$ cat src/rtl/quick_spi_txn_scheduler.sv
// quick_spi_txn_scheduler
// Command-queue front end for the quick_spi_hard master. Host commands
// {slave, op, data} are buffered in a small FIFO, launched one at a time on
// the core's start/operation interface, and read results are queued in a
// response FIFO for the host to collect.
// Optional feature macro: SPI_SCHED_TIMEOUT_EN adds a WAIT_EOT watchdog that
// aborts a stuck transaction and reports it through timeout / rsp_err.
module quick_spi_txn_scheduler #(
  parameter int   OUT_W          = 16,
  parameter int   IN_W           = 8,
  parameter int   SLAVES         = 2,
  parameter int   CMD_DEPTH      = 4,
  parameter int   RSP_DEPTH      = 4,
  parameter logic READ_OP        = 1'b1,
  parameter int   GAP_CYCLES     = 2,
  parameter int   TIMEOUT_CYCLES = 4096
) (
  input  logic              clk,
  input  logic              rst_n,
  input  logic              sched_en,
  input  logic              cmd_valid,
  output logic              cmd_ready,
  input  logic [SLAVES-1:0] cmd_slave,
  input  logic              cmd_op,
  input  logic [OUT_W-1:0]  cmd_data,
  output logic              rsp_valid,
  input  logic              rsp_ready,
  output logic [IN_W-1:0]   rsp_data,
  output logic [SLAVES-1:0] rsp_slave,
  output logic              rsp_err,
  output logic              busy,
  output logic              timeout,
  output logic              spi_enable,
  output logic              spi_start_transaction,
  output logic [SLAVES-1:0] spi_slave,
  output logic              spi_operation,
  output logic [OUT_W-1:0]  spi_outgoing_data,
  input  logic              spi_end_of_transaction,
  input  logic [IN_W-1:0]   spi_incoming_data
);

  localparam int CAW = $clog2(CMD_DEPTH);
  localparam int CCW = $clog2(CMD_DEPTH + 1);
  localparam int RAW = $clog2(RSP_DEPTH);
  localparam int RCW = $clog2(RSP_DEPTH + 1);
  localparam int GCW = $clog2(GAP_CYCLES + 1);
  localparam logic [CCW-1:0] CMD_FULL = CCW'(CMD_DEPTH);
  localparam logic [RCW-1:0] RSP_FULL = RCW'(RSP_DEPTH);
  localparam logic [GCW-1:0] GAP_LAST = GCW'(GAP_CYCLES - 1);

  // Reject parameter sets the pointer arithmetic cannot support
  if (CMD_DEPTH < 2 || (CMD_DEPTH & (CMD_DEPTH - 1)) != 0) begin : g_bad_cmd_depth
    $error("CMD_DEPTH must be a power of two >= 2");
  end
  if (RSP_DEPTH < 2 || (RSP_DEPTH & (RSP_DEPTH - 1)) != 0) begin : g_bad_rsp_depth
    $error("RSP_DEPTH must be a power of two >= 2");
  end
  if (GAP_CYCLES < 1) begin : g_bad_gap
    $error("GAP_CYCLES must be >= 1");
  end
  if (TIMEOUT_CYCLES < 1) begin : g_bad_timeout
    $error("TIMEOUT_CYCLES must be >= 1");
  end

  typedef enum logic [1:0] {
    IDLE,
    LAUNCH,
    WAIT_EOT,
    GAP
  } state_t;

  state_t state;
  logic [GCW-1:0] gap_cnt;

  // Command FIFO storage and bookkeeping
  logic [SLAVES-1:0] cmd_slave_mem [CMD_DEPTH];
  logic              cmd_op_mem    [CMD_DEPTH];
  logic [OUT_W-1:0]  cmd_data_mem  [CMD_DEPTH];
  logic [CAW-1:0]    cmd_wr_ptr;
  logic [CAW-1:0]    cmd_rd_ptr;
  logic [CCW-1:0]    cmd_count;
  logic              cmd_pending;
  logic              cmd_push;
  logic              cmd_pop;

  // Response FIFO storage and bookkeeping
  logic [IN_W-1:0]   rsp_data_mem  [RSP_DEPTH];
  logic [SLAVES-1:0] rsp_slave_mem [RSP_DEPTH];
  logic [RAW-1:0]    rsp_wr_ptr;
  logic [RAW-1:0]    rsp_rd_ptr;
  logic [RCW-1:0]    rsp_count;
  logic              rsp_full;
  logic              rsp_push;
  logic              rsp_pop;
  logic [IN_W-1:0]   rsp_push_data;

  logic head_is_read;
  logic launch_go;

`ifdef SPI_SCHED_TIMEOUT_EN
  localparam int TCW = $clog2(TIMEOUT_CYCLES + 1);
  localparam logic [TCW-1:0] TO_LAST = TCW'(TIMEOUT_CYCLES - 1);
  logic           rsp_err_mem [RSP_DEPTH];
  logic           rsp_push_err;
  logic [TCW-1:0] wdog_cnt;
  logic           wdog_hit;
  logic           timeout_q;
`endif

  assign cmd_ready = (cmd_count != CMD_FULL);
  assign cmd_push  = cmd_valid && cmd_ready;
  assign rsp_valid = (rsp_count != '0);
  assign rsp_full  = (rsp_count == RSP_FULL);
  assign rsp_pop   = rsp_valid && rsp_ready;
  assign busy      = (state != IDLE) || (cmd_count != '0);

  assign rsp_data  = rsp_valid ? rsp_data_mem[rsp_rd_ptr] : '0;
  assign rsp_slave = rsp_valid ? rsp_slave_mem[rsp_rd_ptr] : '0;

`ifdef SPI_SCHED_TIMEOUT_EN
  assign rsp_err  = rsp_valid ? rsp_err_mem[rsp_rd_ptr] : 1'b0;
  assign timeout  = timeout_q;
  assign wdog_hit = (state == WAIT_EOT) && !spi_end_of_transaction && (wdog_cnt == TO_LAST);
`else
  assign rsp_err  = 1'b0;
  assign timeout  = 1'b0;
`endif

  // A read is only launched when its response is guaranteed a free slot
  assign head_is_read = (cmd_op_mem[cmd_rd_ptr] == READ_OP);
  assign launch_go    = (state == IDLE) && sched_en && cmd_pending && (!head_is_read || !rsp_full);
  assign cmd_pop      = launch_go;

  // Decide what (if anything) the finishing transaction writes into the response FIFO
  always_comb begin
    rsp_push      = 1'b0;
    rsp_push_data = spi_incoming_data;
`ifdef SPI_SCHED_TIMEOUT_EN
    rsp_push_err  = 1'b0;
`endif
    if ((state == WAIT_EOT) && spi_end_of_transaction && (spi_operation == READ_OP)) begin
      rsp_push = 1'b1;
    end
`ifdef SPI_SCHED_TIMEOUT_EN
    if (wdog_hit && (spi_operation == READ_OP)) begin
      rsp_push      = 1'b1;
      rsp_push_data = '0;
      rsp_push_err  = 1'b1;
    end
`endif
  end

  // Command FIFO payload storage; contents need no reset because the count gates them
  always_ff @(posedge clk) begin
    if (cmd_push) begin
      cmd_slave_mem[cmd_wr_ptr] <= cmd_slave;
      cmd_op_mem[cmd_wr_ptr]    <= cmd_op;
      cmd_data_mem[cmd_wr_ptr]  <= cmd_data;
    end
  end

  // Command FIFO pointers and count; cmd_pending lags the count so a new entry is seen one clk later
  always_ff @(posedge clk) begin
    if (!rst_n) begin
      cmd_wr_ptr  <= '0;
      cmd_rd_ptr  <= '0;
      cmd_count   <= '0;
      cmd_pending <= 1'b0;
    end else begin
      if (cmd_push) cmd_wr_ptr <= cmd_wr_ptr + 1'b1;
      if (cmd_pop)  cmd_rd_ptr <= cmd_rd_ptr + 1'b1;
      case ({cmd_push, cmd_pop})
        2'b10:   cmd_count <= cmd_count + 1'b1;
        2'b01:   cmd_count <= cmd_count - 1'b1;
        default: cmd_count <= cmd_count;
      endcase
      cmd_pending <= (cmd_count != '0) && !cmd_pop;
    end
  end

  // Response FIFO payload storage
  always_ff @(posedge clk) begin
    if (rsp_push) begin
      rsp_data_mem[rsp_wr_ptr]  <= rsp_push_data;
      rsp_slave_mem[rsp_wr_ptr] <= spi_slave;
`ifdef SPI_SCHED_TIMEOUT_EN
      rsp_err_mem[rsp_wr_ptr]   <= rsp_push_err;
`endif
    end
  end

  // Response FIFO pointers and count; simultaneous push and pop are both honoured
  always_ff @(posedge clk) begin
    if (!rst_n) begin
      rsp_wr_ptr <= '0;
      rsp_rd_ptr <= '0;
      rsp_count  <= '0;
    end else begin
      if (rsp_push) rsp_wr_ptr <= rsp_wr_ptr + 1'b1;
      if (rsp_pop)  rsp_rd_ptr <= rsp_rd_ptr + 1'b1;
      case ({rsp_push, rsp_pop})
        2'b10:   rsp_count <= rsp_count + 1'b1;
        2'b01:   rsp_count <= rsp_count - 1'b1;
        default: rsp_count <= rsp_count;
      endcase
    end
  end

  // Transaction sequencer: pop, raise start, wait for end-of-transaction, then idle gap
  always_ff @(posedge clk) begin
    if (!rst_n) begin
      state                 <= IDLE;
      gap_cnt               <= '0;
      spi_enable            <= 1'b0;
      spi_start_transaction <= 1'b0;
      spi_slave             <= '0;
      spi_operation         <= 1'b0;
      spi_outgoing_data     <= '0;
`ifdef SPI_SCHED_TIMEOUT_EN
      wdog_cnt              <= '0;
      timeout_q             <= 1'b0;
`endif
    end else begin
      spi_enable <= sched_en || (state != IDLE);
`ifdef SPI_SCHED_TIMEOUT_EN
      timeout_q  <= 1'b0;
`endif
      case (state)
        IDLE: begin
          if (launch_go) begin
            spi_slave         <= cmd_slave_mem[cmd_rd_ptr];
            spi_operation     <= cmd_op_mem[cmd_rd_ptr];
            spi_outgoing_data <= cmd_data_mem[cmd_rd_ptr];
            state             <= LAUNCH;
          end
        end
        LAUNCH: begin
          spi_start_transaction <= 1'b1;
`ifdef SPI_SCHED_TIMEOUT_EN
          wdog_cnt              <= '0;
`endif
          state                 <= WAIT_EOT;
        end
        WAIT_EOT: begin
          if (spi_end_of_transaction) begin
            spi_start_transaction <= 1'b0;
            gap_cnt               <= '0;
            state                 <= GAP;
          end
`ifdef SPI_SCHED_TIMEOUT_EN
          else if (wdog_hit) begin
            spi_start_transaction <= 1'b0;
            timeout_q             <= 1'b1;
            gap_cnt               <= '0;
            state                 <= GAP;
          end else begin
            wdog_cnt <= wdog_cnt + 1'b1;
          end
`endif
        end
        GAP: begin
          if (gap_cnt == GAP_LAST) begin
            state <= IDLE;
          end else begin
            gap_cnt <= gap_cnt + 1'b1;
          end
        end
        default: state <= IDLE;
      endcase
    end
  end

endmodule

$ cat config.mk
export PLATFORM = ihp-sg13g2
export DESIGN_NAME = quick_spi_txn_scheduler
export DESIGN_NICKNAME = d
export VERILOG_FILES = /design/src/rtl/quick_spi_txn_scheduler.sv
export SDC_FILE = /design/constraint.sdc
export NUM_CORES = 1
export LEC_CHECK = 0
export BUFFER_PORTS_ARGS = -buffer_cell sg13g2_buf_1
export CELL_PAD_IN_SITES_DETAIL_PLACEMENT = 0
export CELL_PAD_IN_SITES_GLOBAL_PLACEMENT = 1
export CORE_ASPECT_RATIO = 0.6
export CORE_MARGIN = 20
export CORE_UTILIZATION = 35
export CTS_BUF_LIST = sg13g2_buf_16
export DETAILED_ROUTE_END_ITERATION = 10
export PLACE_DENSITY_LB_ADDON = 0.1
export SYNTH_ARGS = -nofsm -noshare
export SYNTH_HDL_FRONTEND = slang
export SYNTH_SLANG_ARGS = --single-unit
$ cat constraint.sdc
create_clock -name clk -period 0.95 [get_ports clk]
set_input_delay 0.1425 -clock clk [delete_from_list [all_inputs] [get_ports clk]]
set_output_delay 0.1425 -clock clk [all_outputs]
set_load 0.05 [all_outputs]
After elaboration in Yosys (flattened, before gate mapping)
Memory sizes are Yosys's and may differ from the RTL's. A register that Yosys moved wholly into a read port is not among the register bits.
Index checks and enable logic that the tools add are counted.
- flip-flop bits (word level): 22
- output and inout port bits: 36
- memories kept: 5
- memory bits (writable): 116
- memory list (name ; words ; width ; rd ports ; clocked after memory_dff ; wr ports ; line ; RTL):
    cmd_data_mem ; 4 ; 16 ; 1 ; 1 ; 1 ; 78 ; logic [OUT_W-1:0] cmd_data_mem [CMD_DEPTH];
    rsp_data_mem ; 4 ; 8 ; 1 ; 1 ; 1 ; 87 ; logic [IN_W-1:0] rsp_data_mem [RSP_DEPTH];
    cmd_slave_mem ; 4 ; 2 ; 1 ; 1 ; 1 ; 76 ; logic [SLAVES-1:0] cmd_slave_mem [CMD_DEPTH];
    rsp_slave_mem ; 4 ; 2 ; 1 ; 1 ; 1 ; 88 ; logic [SLAVES-1:0] rsp_slave_mem [RSP_DEPTH];
    cmd_op_mem ; 4 ; 1 ; 1 ; 1 ; 1 ; 77 ; logic cmd_op_mem [CMD_DEPTH];
- multiplexer cells: 24
- eq/ne operators: 14
- $add $sub $neg: 9
- reductions and logical operators: 28
- operators by type and width (cell ; count):
    2-to-1 mux 2 bit ; 12
    one-hot mux 3 bit (2 select lines) ; 2
    adder 2 x 1 -> 2 bit, second input constant ; 5
    nonzero test 2 bit ; 5
    equality test 2 x 1 -> 1 bit, second input constant ; 4
    equality test 2 bit, second input constant ; 4
    logical AND 1 bit ; 8
    2-to-1 mux 8 bit ; 1
    inequality test 2 bit, second input constant ; 4
    one-hot mux 2 bit (4 select lines) ; 1
    adder 3 x 1 -> 3 bit, second input constant ; 2
    2-to-1 mux 1 bit ; 6
    AND reduction 3 bit ; 2
    nonzero test 3 bit ; 2
    subtractor 3 x 1 -> 3 bit, second input constant ; 2
    logical NOT 1 bit ; 5
    one-hot mux 2 bit (2 select lines) ; 1
    AND reduction 2 bit ; 2
    equality test 3 bit, second input constant ; 1
    logical OR 1 bit ; 3
    inequality test 3 bit, second input constant ; 1
    logical NOT 2 bit ; 1
    one-hot mux 1 bit (2 select lines) ; 1

Logic depth before layout (Yosys ltp)
Gate-level depths: netlist (run 1).
- depth in word-level cells: 6
- depth in mapped cells: 8
- gate-level depth less buffers: 5

Worst setup path before layout (run 1)
Ideal clock, no wire load.
- path kind: flip-flop to flip-flop
- from: reg spi_operation, read port of cmd_op_mem
- to: mem rsp_slave_mem[1][0]
- clock period less this slack: 1.128 ns
- arrival: 1.004 ns
- buffers on the path: 1
- setup slack: -0.178 ns
- setup time: 0.124 ns
- stages on the path, launching flop included: 7
- path through: dfrbpq_1 > nand2_1 > nor2_2 > nand2_2 > nor2_2 > buf_8 > mux2_1
- word-level cells in the longest chain between the ends: 4
- ends and longest elaborated chain (item ; line ; RTL):
    from (decl) ; 36 ; output logic spi_operation,
    logical AND 1 bit ; 141 ; if ((state == WAIT_EOT) && spi_end_of_transaction && (spi_operation == READ_OP)) begin
    2-to-1 mux 1 bit ; 141 ;
    2-to-1 mux 1 bit ; 183 ; if (rsp_push) begin
    2-to-1 mux 1 bit (implied by the code) ; 185 ; rsp_slave_mem[rsp_wr_ptr] <= spi_slave;
    to (decl) ; 88 ;
Every way passes these cells.

==> results of run 1 <==
## critical path, cell delays in order (launching register included)
cell and delay [ns]:
dfrbpq_2 0.18, mux4_1 0.23, nand3_1 0.05, buf_4 0.11, buf_8 0.08, buf_1 0.07
nand4_1 0.11, a21o_1 0.15, a21oi_2 0.06
## cell usage after synthesis
| master | instances | area (sq um) |
|---|---|---|
| nand2b_1 | 2 | 18.1 |
| nor2_1 | 14 | 102 |
| nor2b_1 | 10 | 90.7 |
| nor3_2 | 1 | 16.3 |
| and2_1 | 2 | 18.1 |
| mux4_1 | 29 | 1100 |
| nand3b_1 | 1 | 12.7 |
| tiehi | 1 | 7.26 |
| a21oi_2 | 1 | 14.5 |
| nand3_1 | 28 | 254 |
| buf_2 | 15 | 136 |
| or2_1 | 3 | 27.2 |
| buf_8 | 12 | 283 |
| mux2_1 | 119 | 2160 |
| nor3_1 | 2 | 18.1 |
| inv_1 | 11 | 59.9 |
| or3_1 | 1 | 12.7 |
| nor4_1 | 2 | 21.8 |
| nand2_1 | 33 | 240 |
| tielo | 1 | 7.26 |
| xnor2_1 | 7 | 102 |
| a21oi_1 | 26 | 236 |
| o21ai_1 | 6 | 54.4 |
| nor2_2 | 4 | 43.5 |
| and3_1 | 1 | 12.7 |
| buf_1 | 10 | 72.6 |
| a221oi_1 | 3 | 43.5 |
| nand2_2 | 3 | 32.7 |
| dfrbpq_1 | 160 | 7840 |
| xor2_1 | 4 | 58.1 |
| a21o_1 | 3 | 38.1 |
| buf_4 | 3 | 43.5 |
| nand4_1 | 1 | 10.9 |
## how the worst min path moves through the flow
stage / from / to / slack, ns / cells past startpoint
final: sched_en / spi_enable / 0.05 / 3
after global routing: sched_en / spi_enable / 0.03 / 3
after CTS: sched_en / spi_enable / 0.02 / 3
after detailed placement: gap_cnt[1] / gap_cnt[1] / 0.29 / 2
after global placement: gap_cnt[1] / gap_cnt[1] / 0.28 / 2
after floorplan: sched_en / spi_enable / 0.25 / 2
## where the power goes
part	internal (mW)	switching [mW]	total, mW
clock	7.47	2.64	10.1
sequential	11.1	0.506	11.6
combinational	1.59	1.00	2.59
## cell families after synthesis
kind of cell	synth area share, %
simple gates	7.06
other cells	0.110
buf+inv	4.51
compound gates	2.93
flops	59.4
mux	24.7
xor+xnor	1.21
## layer usage
metal	vias up	part of all wire (%)
Metal5	-	0
Metal4	0	0.41
Metal3	17	49
Metal2	2018	51
Metal1	2549	-
## layout make-up
cell class	count	share of cell area (%)
Clock buffer	49	11.8
Clock inverter	2	0.0578
Inverter	11	0.395
Multi-Input combinational cell	306	26.5
Sequential cell	160	41.7
Tie cell	162	6.24
Timing Repair Buffer	182	13.3
## repair_timing
action / CTS / global route
setup buffers: 28 / 10
resized for setup: 85 / 55
pin swaps: 21 / 36
setup endpoints to repair: 168 / 167
endpoints found under the hold margin: 0 / 0
## sequential cells by signal, summed over array words and instances, names as in the netlist, 2 cells and up, named ones only
| name | count |
|---|---|
| cmd_data_mem | 64 |
| rsp_data_mem | 32 |
| state | 2 |
| cmd_op_mem | 4 |
| cmd_rd_ptr | 2 |
| gap_cnt | 2 |
| cmd_count | 3 |
| rsp_slave_mem | 8 |
| spi_slave | 2 |
| cmd_wr_ptr | 2 |
| cmd_slave_mem | 8 |
| spi_outgoing_data | 16 |
| rsp_rd_ptr | 2 |
| rsp_count | 3 |
| rsp_wr_ptr | 2 |
## through the flow
stage	cell area, sq um	setup WS, ns
floorplan	14400	-0.0902
global placement	15600	-0.195
detailed placement	15600	-0.257
CTS	18600	-0.261
global route	18800	-0.304
finish	18800	-0.222
==> summary.txt, run 1 <==
Run status
  • Status: finished, violations left
  • Failing checks: max-fanout violations, negative setup slack

Routing
  • Metal3 WL: 11.9 mm
  • ANT nets after route: 0
  • Residual DRC count: 0
  • Wirelength per Cell: about 28 um
  • Via Count: around 4600
  • Final WL: between 20 and 25 mm
  • Iteration-0 DRC Markers: between 100 and 150
  • Vias/cell: between 5 and 6
  • First-pass DRT Iterations: 4
  • Routed length on Metal2: roughly 12 mm
  • Metal4 wire length: about 99 um

Floorplanning
  • Tapcells: 0
  • Io pins: approximately 70
  • Initial Util: 35.8%
  • Die area: between 0.05 and 0.06 sq mm
  • Die width: between 200 and 300 um
  • Core area: roughly 0.037 sq mm
  • Core Rows: 39
  • Die height: ~190 um

Logic synthesis
  • #FFs+latches synth: 160
  • Synth Instances: a little over 500
  • Synth cell types: 33
  • Seq/Total Area, Yosys: a little under 60%
  • Syn Area/Cell: 25.4 sq um
  • Yosys warning count: 1
  • Mapped Area: between 0.01 and 0.015 sq mm

Clock network
  • Clock Path Buffers: 3
  • Clock slew at reported path FFs: roughly 0.020 ns
  • Root Driver: buf_16
  • Worst-Skew Late Latency: about 0.28 ns
  • CTS buffer count: between 40 and 50
  • CTS tree: done
  • H-tree depth: 5
  • CTS Sinks: 160
  • Post-CTS Hold Fix Bufs: 0

Global route
  • Largest net degree at the start of global routing: 17
  • GRT Total Usage: 5.91%
  • Remaining global-route overflow: 0
  • Number of global-route vias before repair: roughly 5400
  • Initial antenna violation count: 0
  • Metal3 usage: a little over a tenth
  • Metal2 usage in global routing: about an eighth
  • GRT Max-Usage Layer: Metal2
  • Metal4 GRT Util: less than 1%
  • Global-route wire length before repair: approximately 38 mm

Critical path
  • R2R setup slack: -0.22 ns
  • Crit path arrival time: 1.33 ns
  • Crit Reg-Reg Endpoint: cmd_count[2]
  • Crit Path Class: flip-flop to flip-flop
  • CP Capture Type: flip-flop
  • Worst Reg-to-Reg Cells: 8
  • Worst setup endpoint: cmd_count[2]
  • Maximum fanout along the worst path: 4
  • CP Launch Type: flip-flop
  • CP required: about 1.1 ns

STA
  • Fin. max-slew vios: 0
  • Min Tclk post-route: 1.17 ns
  • Clock Skew: about 0.005 ns
  • Fin. Hold Viols: 0
  • Total negative slack: -14.76 ns
  • WHS: a little over 0.05 ns
  • RSZ-0062 raised after global routing: yes
  • F_max: about 850 MHz
  • Worst Tran Pin Value: between 0.2 and 0.25 ns
  • Worst setup margin: -0.222 ns
  • Max-fanout violation count: 1
  • Worst rel slew slack: 90.3%
  • Fin crit share: 123%
  • Setup violators final: 160

Placed design
  • PortBufs: between 60 and 70
  • Half-perimeter wire length after detailed placement: 18.0 mm
  • GP Congestion: around 0.50
  • DP Cell Count: just under 800

Hold path
  • Worst hold-check path type: input pin to flip-flop

Cells and area
  • Final nets: just over 900
  • Final core area utilization: about half
  • Area occupied by multi-input gates: about 0.005 sq mm
  • Most frequent cells in the layout: tiehi, dfrbpq_1, mux2_1
  • Ratio of cells with drive above 1 in the final layout: between 20% and 30%
  • Most common cell after layout, fill and taps aside: tiehi
  • Fillers: between 1500 and 2000
  • Sequential Area: a little under 0.008 sq mm
  • Antenna Cells: 0
  • Post-route insts no fill: just under 900
  • Area growth syn-to-layout: 42.9%

Power and ir drop
  • Total power: roughly 24 mW
  • Max VDD drop: slightly below 20 mV
  • Leak pwr: between 1000 and 1500 nW
  • Power Density: 1290 mW/mm^2

Flow run
  • Max Cap Viol: 0
Note: power is estimated with default switching activity, not from simulation.
==> run 2, diff against run 1 <==
CORE_UTILIZATION = 44   (was 35)
==> summary.txt, run 2 (synthesis gave the netlist of run 1 again) <==
Routing
  • ANT nets after route: 0 (unchanged)
  • Routed length on Metal2: 13.1 mm (+5.9%)
  • Via Count: 4728 (+3.1%)
  • Final WL: 24.2 mm (-0.55%)
  • Vias/cell: 5.35 (+1.7%)
  • Metal4 wire length: 182 um (+84%)
  • First-pass DRT Iterations: 4 (unchanged)
  • Iteration-0 DRC Markers: 126 (-14%)
  • Residual DRC count: 0 (unchanged)
  • Metal3 WL: 11.0 mm (-7.9%)
  • Wirelength per Cell: 27.4 um (-1.9%)

STA
  • F_max: 858 MHz (+0.63%)
  • Worst rel slew slack: 91.0% (+0.64 points)
  • WHS: 0.0631 ns (+0.0123 ns)
  • Setup violators final: 159 (-0.63%)
  • Fin crit share: 123% (-0.78 points)
  • Min Tclk post-route: 1.16 ns (-0.00740 ns)
  • Clock Skew: 0.00926 ns (+0.00422 ns)
  • RSZ-0062 raised after global routing: yes
  • Worst Tran Pin Value: 0.227 ns (-0.0160 ns)
  • Max-fanout violation count: 1 (unchanged)
  • Fin. Hold Viols: 0 (unchanged)
  • Worst setup margin: -0.215 ns (+0.00740 ns)
  • Fin. max-slew vios: 0 (unchanged)
  • Total negative slack: -15.68 ns (-0.927 ns)

Global route
  • GRT Total Usage: 6.92% (+1.0 points)
  • Largest net degree at the start of global routing: 17 (unchanged)
  • GRT Max-Usage Layer: Metal2
  • Remaining global-route overflow: 0 (unchanged)
  • Number of global-route vias before repair: 5305 (-1.2%)
  • Metal4 GRT Util: 0.0188% (-0.036 points)
  • Metal3 usage: 11.8% (+0.93 points)
  • Initial antenna violation count: 0 (unchanged)
  • Global-route wire length before repair: 37.2 mm (-1.1%)
  • Metal2 usage in global routing: 16.3% (+3.4 points)

Placed design
  • Half-perimeter wire length after detailed placement: 17.4 mm (-3.1%)
  • Worst slack, placed: -0.239 ns (+0.0183 ns)
  • PortBufs: 66 (unchanged)
  • Placed Area: 0.0158 sq mm (+1.1%)
  • GP Congestion: 0.475 (-4.3%)

Clock network
  • CTS tree: done
  • H-tree depth: 5 (unchanged)
  • Clock Path Buffers: 3 (unchanged)
  • Clock slew at reported path FFs: 0.02 ns (about the same)
  • Post-CTS Hold Fix Bufs: 0 (unchanged)
  • Worst-Skew Late Latency: 0.28 ns (about the same)
  • CTS Sinks: 160 (unchanged)
  • CTS buffer count: 49 (unchanged)
  • Root Driver: buf_16

Floorplanning
  • Io pins: 69 (unchanged)
  • Initial Util: 46.0% (+10 points)
  • Die height: 174 um (-8.5%)
  • Core area: 0.0287 sq mm (-22%)
  • Tapcells: 0 (unchanged)
  • Die area: 0.0459 sq mm (-17%)
  • Core Rows: 34 (-13%)
  • Die width: 264 um (-9.3%)

Cells and area
  • Antenna Cells: 0 (unchanged)
  • Area growth syn-to-layout: 44.5%
  • Biggest regs: cmd_data_mem (64), rsp_data_mem (32), spi_outgoing_data (16)
  • Max reg flops: 64 (unchanged)
  • Most frequent cells in the layout: tiehi, dfrbpq_1, mux2_1
  • Final nets: 917 (+1.3%)
  • Top reg by flops: cmd_data_mem
  • Fillers: 1235 (-36%)
  • Post-route cell area: 0.0191 sq mm (+1.1%)
  • Most common cell after layout, fill and taps aside: tiehi
  • Ratio of cells with drive above 1 in the final layout: 24.3% (about the same)

Power and ir drop
  • Internal: 20.2 mW (+0.35%)
  • Net Switching: 4.25 mW (+2.4%)
  • Comb pwr share: 11.0% (+0.3 points)
  • Clk pwr share: 41.6% (about the same)
  • Power Density: 1280 mW/mm^2 (-0.41%)
  • Switch share: 17.4% (+0.29 points)
  • Sequential share of power: 47.4% (-0.3 points)
  • Max VDD drop: 10.0 mV (-49%)
  • Leak pwr: 793 nW (-39%)

Hold path
  • WHS Path Cells: 3 (unchanged)
  • Worst hold-check path type: input pin to flip-flop

Critical path
  • Crit Path Class: flip-flop to flip-flop
  • CP Capture Type: flip-flop
  • CP Launch Type: flip-flop
  • Worst Reg-to-Reg Cells: 7 (-1)
  • CP required: 1.10 ns (about the same)
  • Maximum fanout along the worst path: 5 (+1)
  • Crit path arrival time: 1.32 ns (about the same)

Run status
  • Failing checks: max-fanout violations, negative setup slack
  • Status: finished, violations left

Flow run
  • Max Cap Viol: 0 (unchanged)
[run 2: layout make-up]
| cell class | instances | area, sq um | area share, % |
|---|---|---|---|
| clock buffer | 49 | 2220 | 11.7 |
| tie | 162 | 1180 | 6.17 |
| clock inverter | 2 | 10.9 | 0.0571 |
| sequential | 160 | 7860 | 41.2 |
| multi-input combinational | 306 | 4980 | 26.2 |
| timing repair buffer | 194 | 2740 | 14.4 |
| inverter | 11 | 67.1 | 0.352 |
[run 2: per-stage QoR]
stage	utilization (%)	power, mW	instances
after floorplan	-	13.2	679
after global placement	54.9	13.8	805
after CTS	65.0	24.4	877
after detailed placement	54.9	13.9	805
final	66.4	24.4	884
after global routing	66.4	25.1	884
[run 2: what timing repair did]
item                                    in CTS  in global routing
gates resized for setup                     90                 50
pin swaps                                   40                 30
setup buffers                               23                 14
endpoints found under the setup margin     140                165
[run 2: critical path, cell delays in order, from the launching register on]
cell and delay, ns:
dfrbpq_1 0.18, mux4_1 0.26, nand3_1 0.09, nand2_2 0.13, buf_2 0.12, buf_8 0.08
xor2_1 0.11, nor2_1 0.07
[run 2: final timing paths]
check                                           from  slack [ns]                    to
worst min-delay path                        sched_en        0.06            spi_enable
worst max register to register             flip-flop       -0.21         cmd_rd_ptr[0]
worst min register to register  spi_outgoing_data[9]        0.29  spi_outgoing_data[9]
worst max-delay path                       flip-flop       -0.21         cmd_rd_ptr[0]
[run 2: routing by layer]
layer | vias to the layer above | part of all wire (%)
Metal5 | - | 0
Metal4 | 0 | 0.75
Metal3 | 39 | 45
Metal2 | 2098 | 54
Metal1 | 2591 | -
[run 2: power by group through the flow]
| stage | logic (mW) | clock network (mW) | registers [mW] |
|---|---|---|---|
| after floorplan | 1.65 | 0 | 11.6 |
| after global placement | 2.26 | 0 | 11.6 |
| after detailed placement | 2.30 | 0 | 11.6 |
| after CTS | 2.58 | 10.2 | 11.6 |
| after global routing | 2.90 | 10.5 | 11.7 |
| final | 2.69 | 10.2 | 11.6 |
==> run 3, diff against run 2 <==
GPL_ROUTABILITY_DRIVEN = 1   (was unset)
PLACE_DENSITY = 0.83   (was unset)
PLACE_DENSITY_LB_ADDON = unset   (was 0.1)
==> summary.txt, run 3 (synthesis gave the netlist of run 1 again) <==
Routing
  • Vias/cell: 5.56 (+4.0%)
  • Metal4 wire length: 312 um (+71%)
  • ANT nets after route: 0 (unchanged)
  • First-pass DRT Iterations: 4 (unchanged)
  • Residual DRC count: 0 (unchanged)
  • Iteration-0 DRC Markers: 232 (+84%)
  • Final WL: 24.8 mm (+2.5%)
  • Routed length on Metal2: 13.6 mm (+4.5%)
  • Via Count: 4832 (+2.2%)
  • Wirelength per Cell: 28.5 um (+4.3%)
  • Metal3 WL: 10.9 mm (-0.99%)

Placed design
  • Placed Area: 0.0157 sq mm (-0.33%)
  • GP Congestion: 0.487 (+2.5%)
  • Half-perimeter wire length after detailed placement: 17.5 mm (+0.47%)
  • PortBufs: 66 (unchanged)

Global route
  • Global-route wire length before repair: 37.6 mm (+1.1%)
  • Remaining global-route overflow: 0 (unchanged)
  • GRT Total Usage: 7.17% (+0.24 points)
  • Initial antenna violation count: 0 (unchanged)
  • Number of global-route vias before repair: 5284 (-0.40%)
  • Largest net degree at the start of global routing: 17 (unchanged)

Hold path
  • Worst hold-check path type: input pin to flip-flop
  • WHS Path Cells: 3 (unchanged)
  • Hold Crit Start: sched_en
  • Hold Path Sink: spi_enable

Cells and area
  • Biggest regs: cmd_data_mem (64), rsp_data_mem (32), spi_outgoing_data (16)
  • Most frequent cells in the layout: tiehi, dfrbpq_1, mux2_1
  • Most common cell after layout, fill and taps aside: tiehi
  • Area growth syn-to-layout: 42.7%
  • Ratio of cells with drive above 1 in the final layout: 23.7% (-0.62 points)
  • Max reg flops: 64 (unchanged)
  • Post-route cell area: 0.0188 sq mm (-1.2%)
  • Antenna Cells: 0 (unchanged)
  • Fillers: 1201 (-2.8%)
  • Top reg by flops: cmd_data_mem
  • Final nets: 902 (-1.6%)

Critical path
  • CP Capture Type: primary output
  • Delay-heaviest family, CP: multiplexers
  • Crit Reg-Reg Endpoint: cmd_count[2]
  • Crit Path Class: flip-flop to primary output
  • R2R setup slack: -0.20 ns (about the same)
  • CP max stage delay: 0.24 ns (-0.02 ns)
  • Worst path cell trace: buf_16 > mux4_1 > nor2b_2 > buf_8
  • CP Launch Type: flip-flop
  • Crit path arrival time: 1.03 ns (-0.29 ns)
  • Maximum fanout along the worst path: 8 (+3)
  • Worst Reg-to-Reg Cells: 7 (unchanged)
  • CP Buf/Inv Count: 2 (unchanged)
  • CP required: 0.81 ns (-0.29 ns)
  • Critical Path Slowest Stage Cell: mux4_1

STA
  • F_max: 855 MHz (-0.40%)
  • Fin crit share: 123% (+0.49 points)
  • Clock Skew: 0.00615 ns (-0.00311 ns)
  • Worst rel slew slack: 89.9% (-1.1 points)
  • Fin. max-slew vios: 0 (unchanged)
  • Worst setup margin: -0.220 ns (-0.00462 ns)
  • Fin. Hold Viols: 0 (unchanged)
  • Min Tclk post-route: 1.17 ns (+0.00462 ns)
  • RSZ-0062 raised after global routing: yes
  • Setup violators final: 160 (+0.63%)
  • Worst Tran Pin Value: 0.253 ns (+0.0267 ns)
  • Max-fanout violation count: 1 (unchanged)

Clock network
  • Worst-Skew Late Latency: 0.29 ns (about the same)
  • H-tree depth: 5 (unchanged)
  • Clock Path Buffers: 3 (unchanged)
  • CTS tree: done
  • Root Driver: buf_16
  • CTS Sinks: 160 (unchanged)
  • CTS buffer count: 49 (unchanged)
  • Post-CTS Hold Fix Bufs: 0 (unchanged)
  • Clock slew at reported path FFs: 0.02 ns (about the same)

Power and ir drop
  • Max VDD drop: 16.4 mV (+63%)
  • Comb pwr share: 10.9% (about the same)
  • Net Switching: 4.24 mW (-0.21%)
  • Leak pwr: 809 nW (+2.1%)
  • Clk pwr share: 41.5% (about the same)
  • Sequential share of power: 47.6% (+0.2 points)
  • Power Density: 1290 mW/mm^2 (+0.92%)
  • Total power: 24.4 mW (-0.33%)
  • Switch share: 17.4% (+0.020 points)
  • Internal: 20.1 mW (-0.35%)

Floorplanning
  • Tapcells: 0 (unchanged)
  • Die height: 174 um (unchanged)
  • Die width: 264 um (unchanged)
  • Core Rows: 34 (unchanged)
  • Die area: 0.0459 sq mm (unchanged)
  • Initial Util: 46.0% (unchanged)
  • Core area: 0.0287 sq mm (unchanged)
  • Io pins: 69 (unchanged)

Run status
  • Failing checks: max-fanout violations, negative setup slack
  • Status: finished, violations left

Flow run
  • Max Cap Viol: 0 (unchanged)
==> run 3: per-stage QoR <==
step                      hold slack, ns  instances  util, %  worst slack [ns]  setup TNS, ns
final                             0.0429        869     65.6            -0.220         -16.22
after global routing              0.0325        869     65.6            -0.289         -25.83
after CTS                         0.0232        862     64.8            -0.263         -12.87
after detailed placement           0.280        800     54.7            -0.182         -15.99
after global placement             0.276        800     54.7            -0.151         -13.18
after floorplan                    0.246        679        -           -0.0902          -3.52
==> run 3: power groups by stage <==
stage	Combinational (mW)	Sequential (mW)	Clock, mW
floorplan	1.65	11.6	0
global placement	2.26	11.6	0
detailed placement	2.31	11.6	0
CTS	2.56	11.6	10.2
global route	2.83	11.7	10.5
finish	2.65	11.6	10.1
==> run 3: layout make-up <==
class	count	area [sq um]	area share, %
clock inverter	2	10.9	0.0578
multi-input combinational	306	4990	26.5
inverter	11	67.1	0.357
sequential	160	7850	41.7
timing repair buffer	179	2500	13.3
tie	162	1180	6.25
clock buffer	49	2220	11.8
==> run 3: per-layer routing <==
| metal | GRT usage (%) | share of wire [%] |
|---|---|---|
| Metal3 | 11.8 | 44 |
| Metal4 | 0 | 1.3 |
| Metal2 | 17.5 | 55 |
| Metal5 | 0 | 0 |
==> run 3: worst max-delay path by stage <==
stage / to / cells after the start / slack, ns / start
after global routing: rsp_slave[0] / 4 / -0.29 / flip-flop
after CTS: rsp_slave[0] / 4 / -0.26 / flip-flop
after floorplan: cmd_count[1] / 6 / -0.09 / flip-flop
after detailed placement: spi_outgoing_data[7] / 6 / -0.18 / flip-flop
after global placement: rsp_data_mem[0][0] / 6 / -0.15 / spi_end_of_transaction
final: rsp_slave[1] / 4 / -0.22 / flip-flop
==> run 3: worst register-to-register path, delay by kind of cell, from the launching register on <==
kind | cells | stage delay (ns)
buffers and inverters | 2 | 0.21
flip-flops | 1 | 0.18
AO/OA/AOI/OAI | 2 | 0.22
AND/OR/NAND/NOR | 2 | 0.19
multiplexers | 1 | 0.23
==> run 3: timing repair <==
action,4_1_cts,5_1_grt
resized for setup,86,32
setup buffers,14,11
endpoints found under the setup margin,162,164
pin swaps,44,20
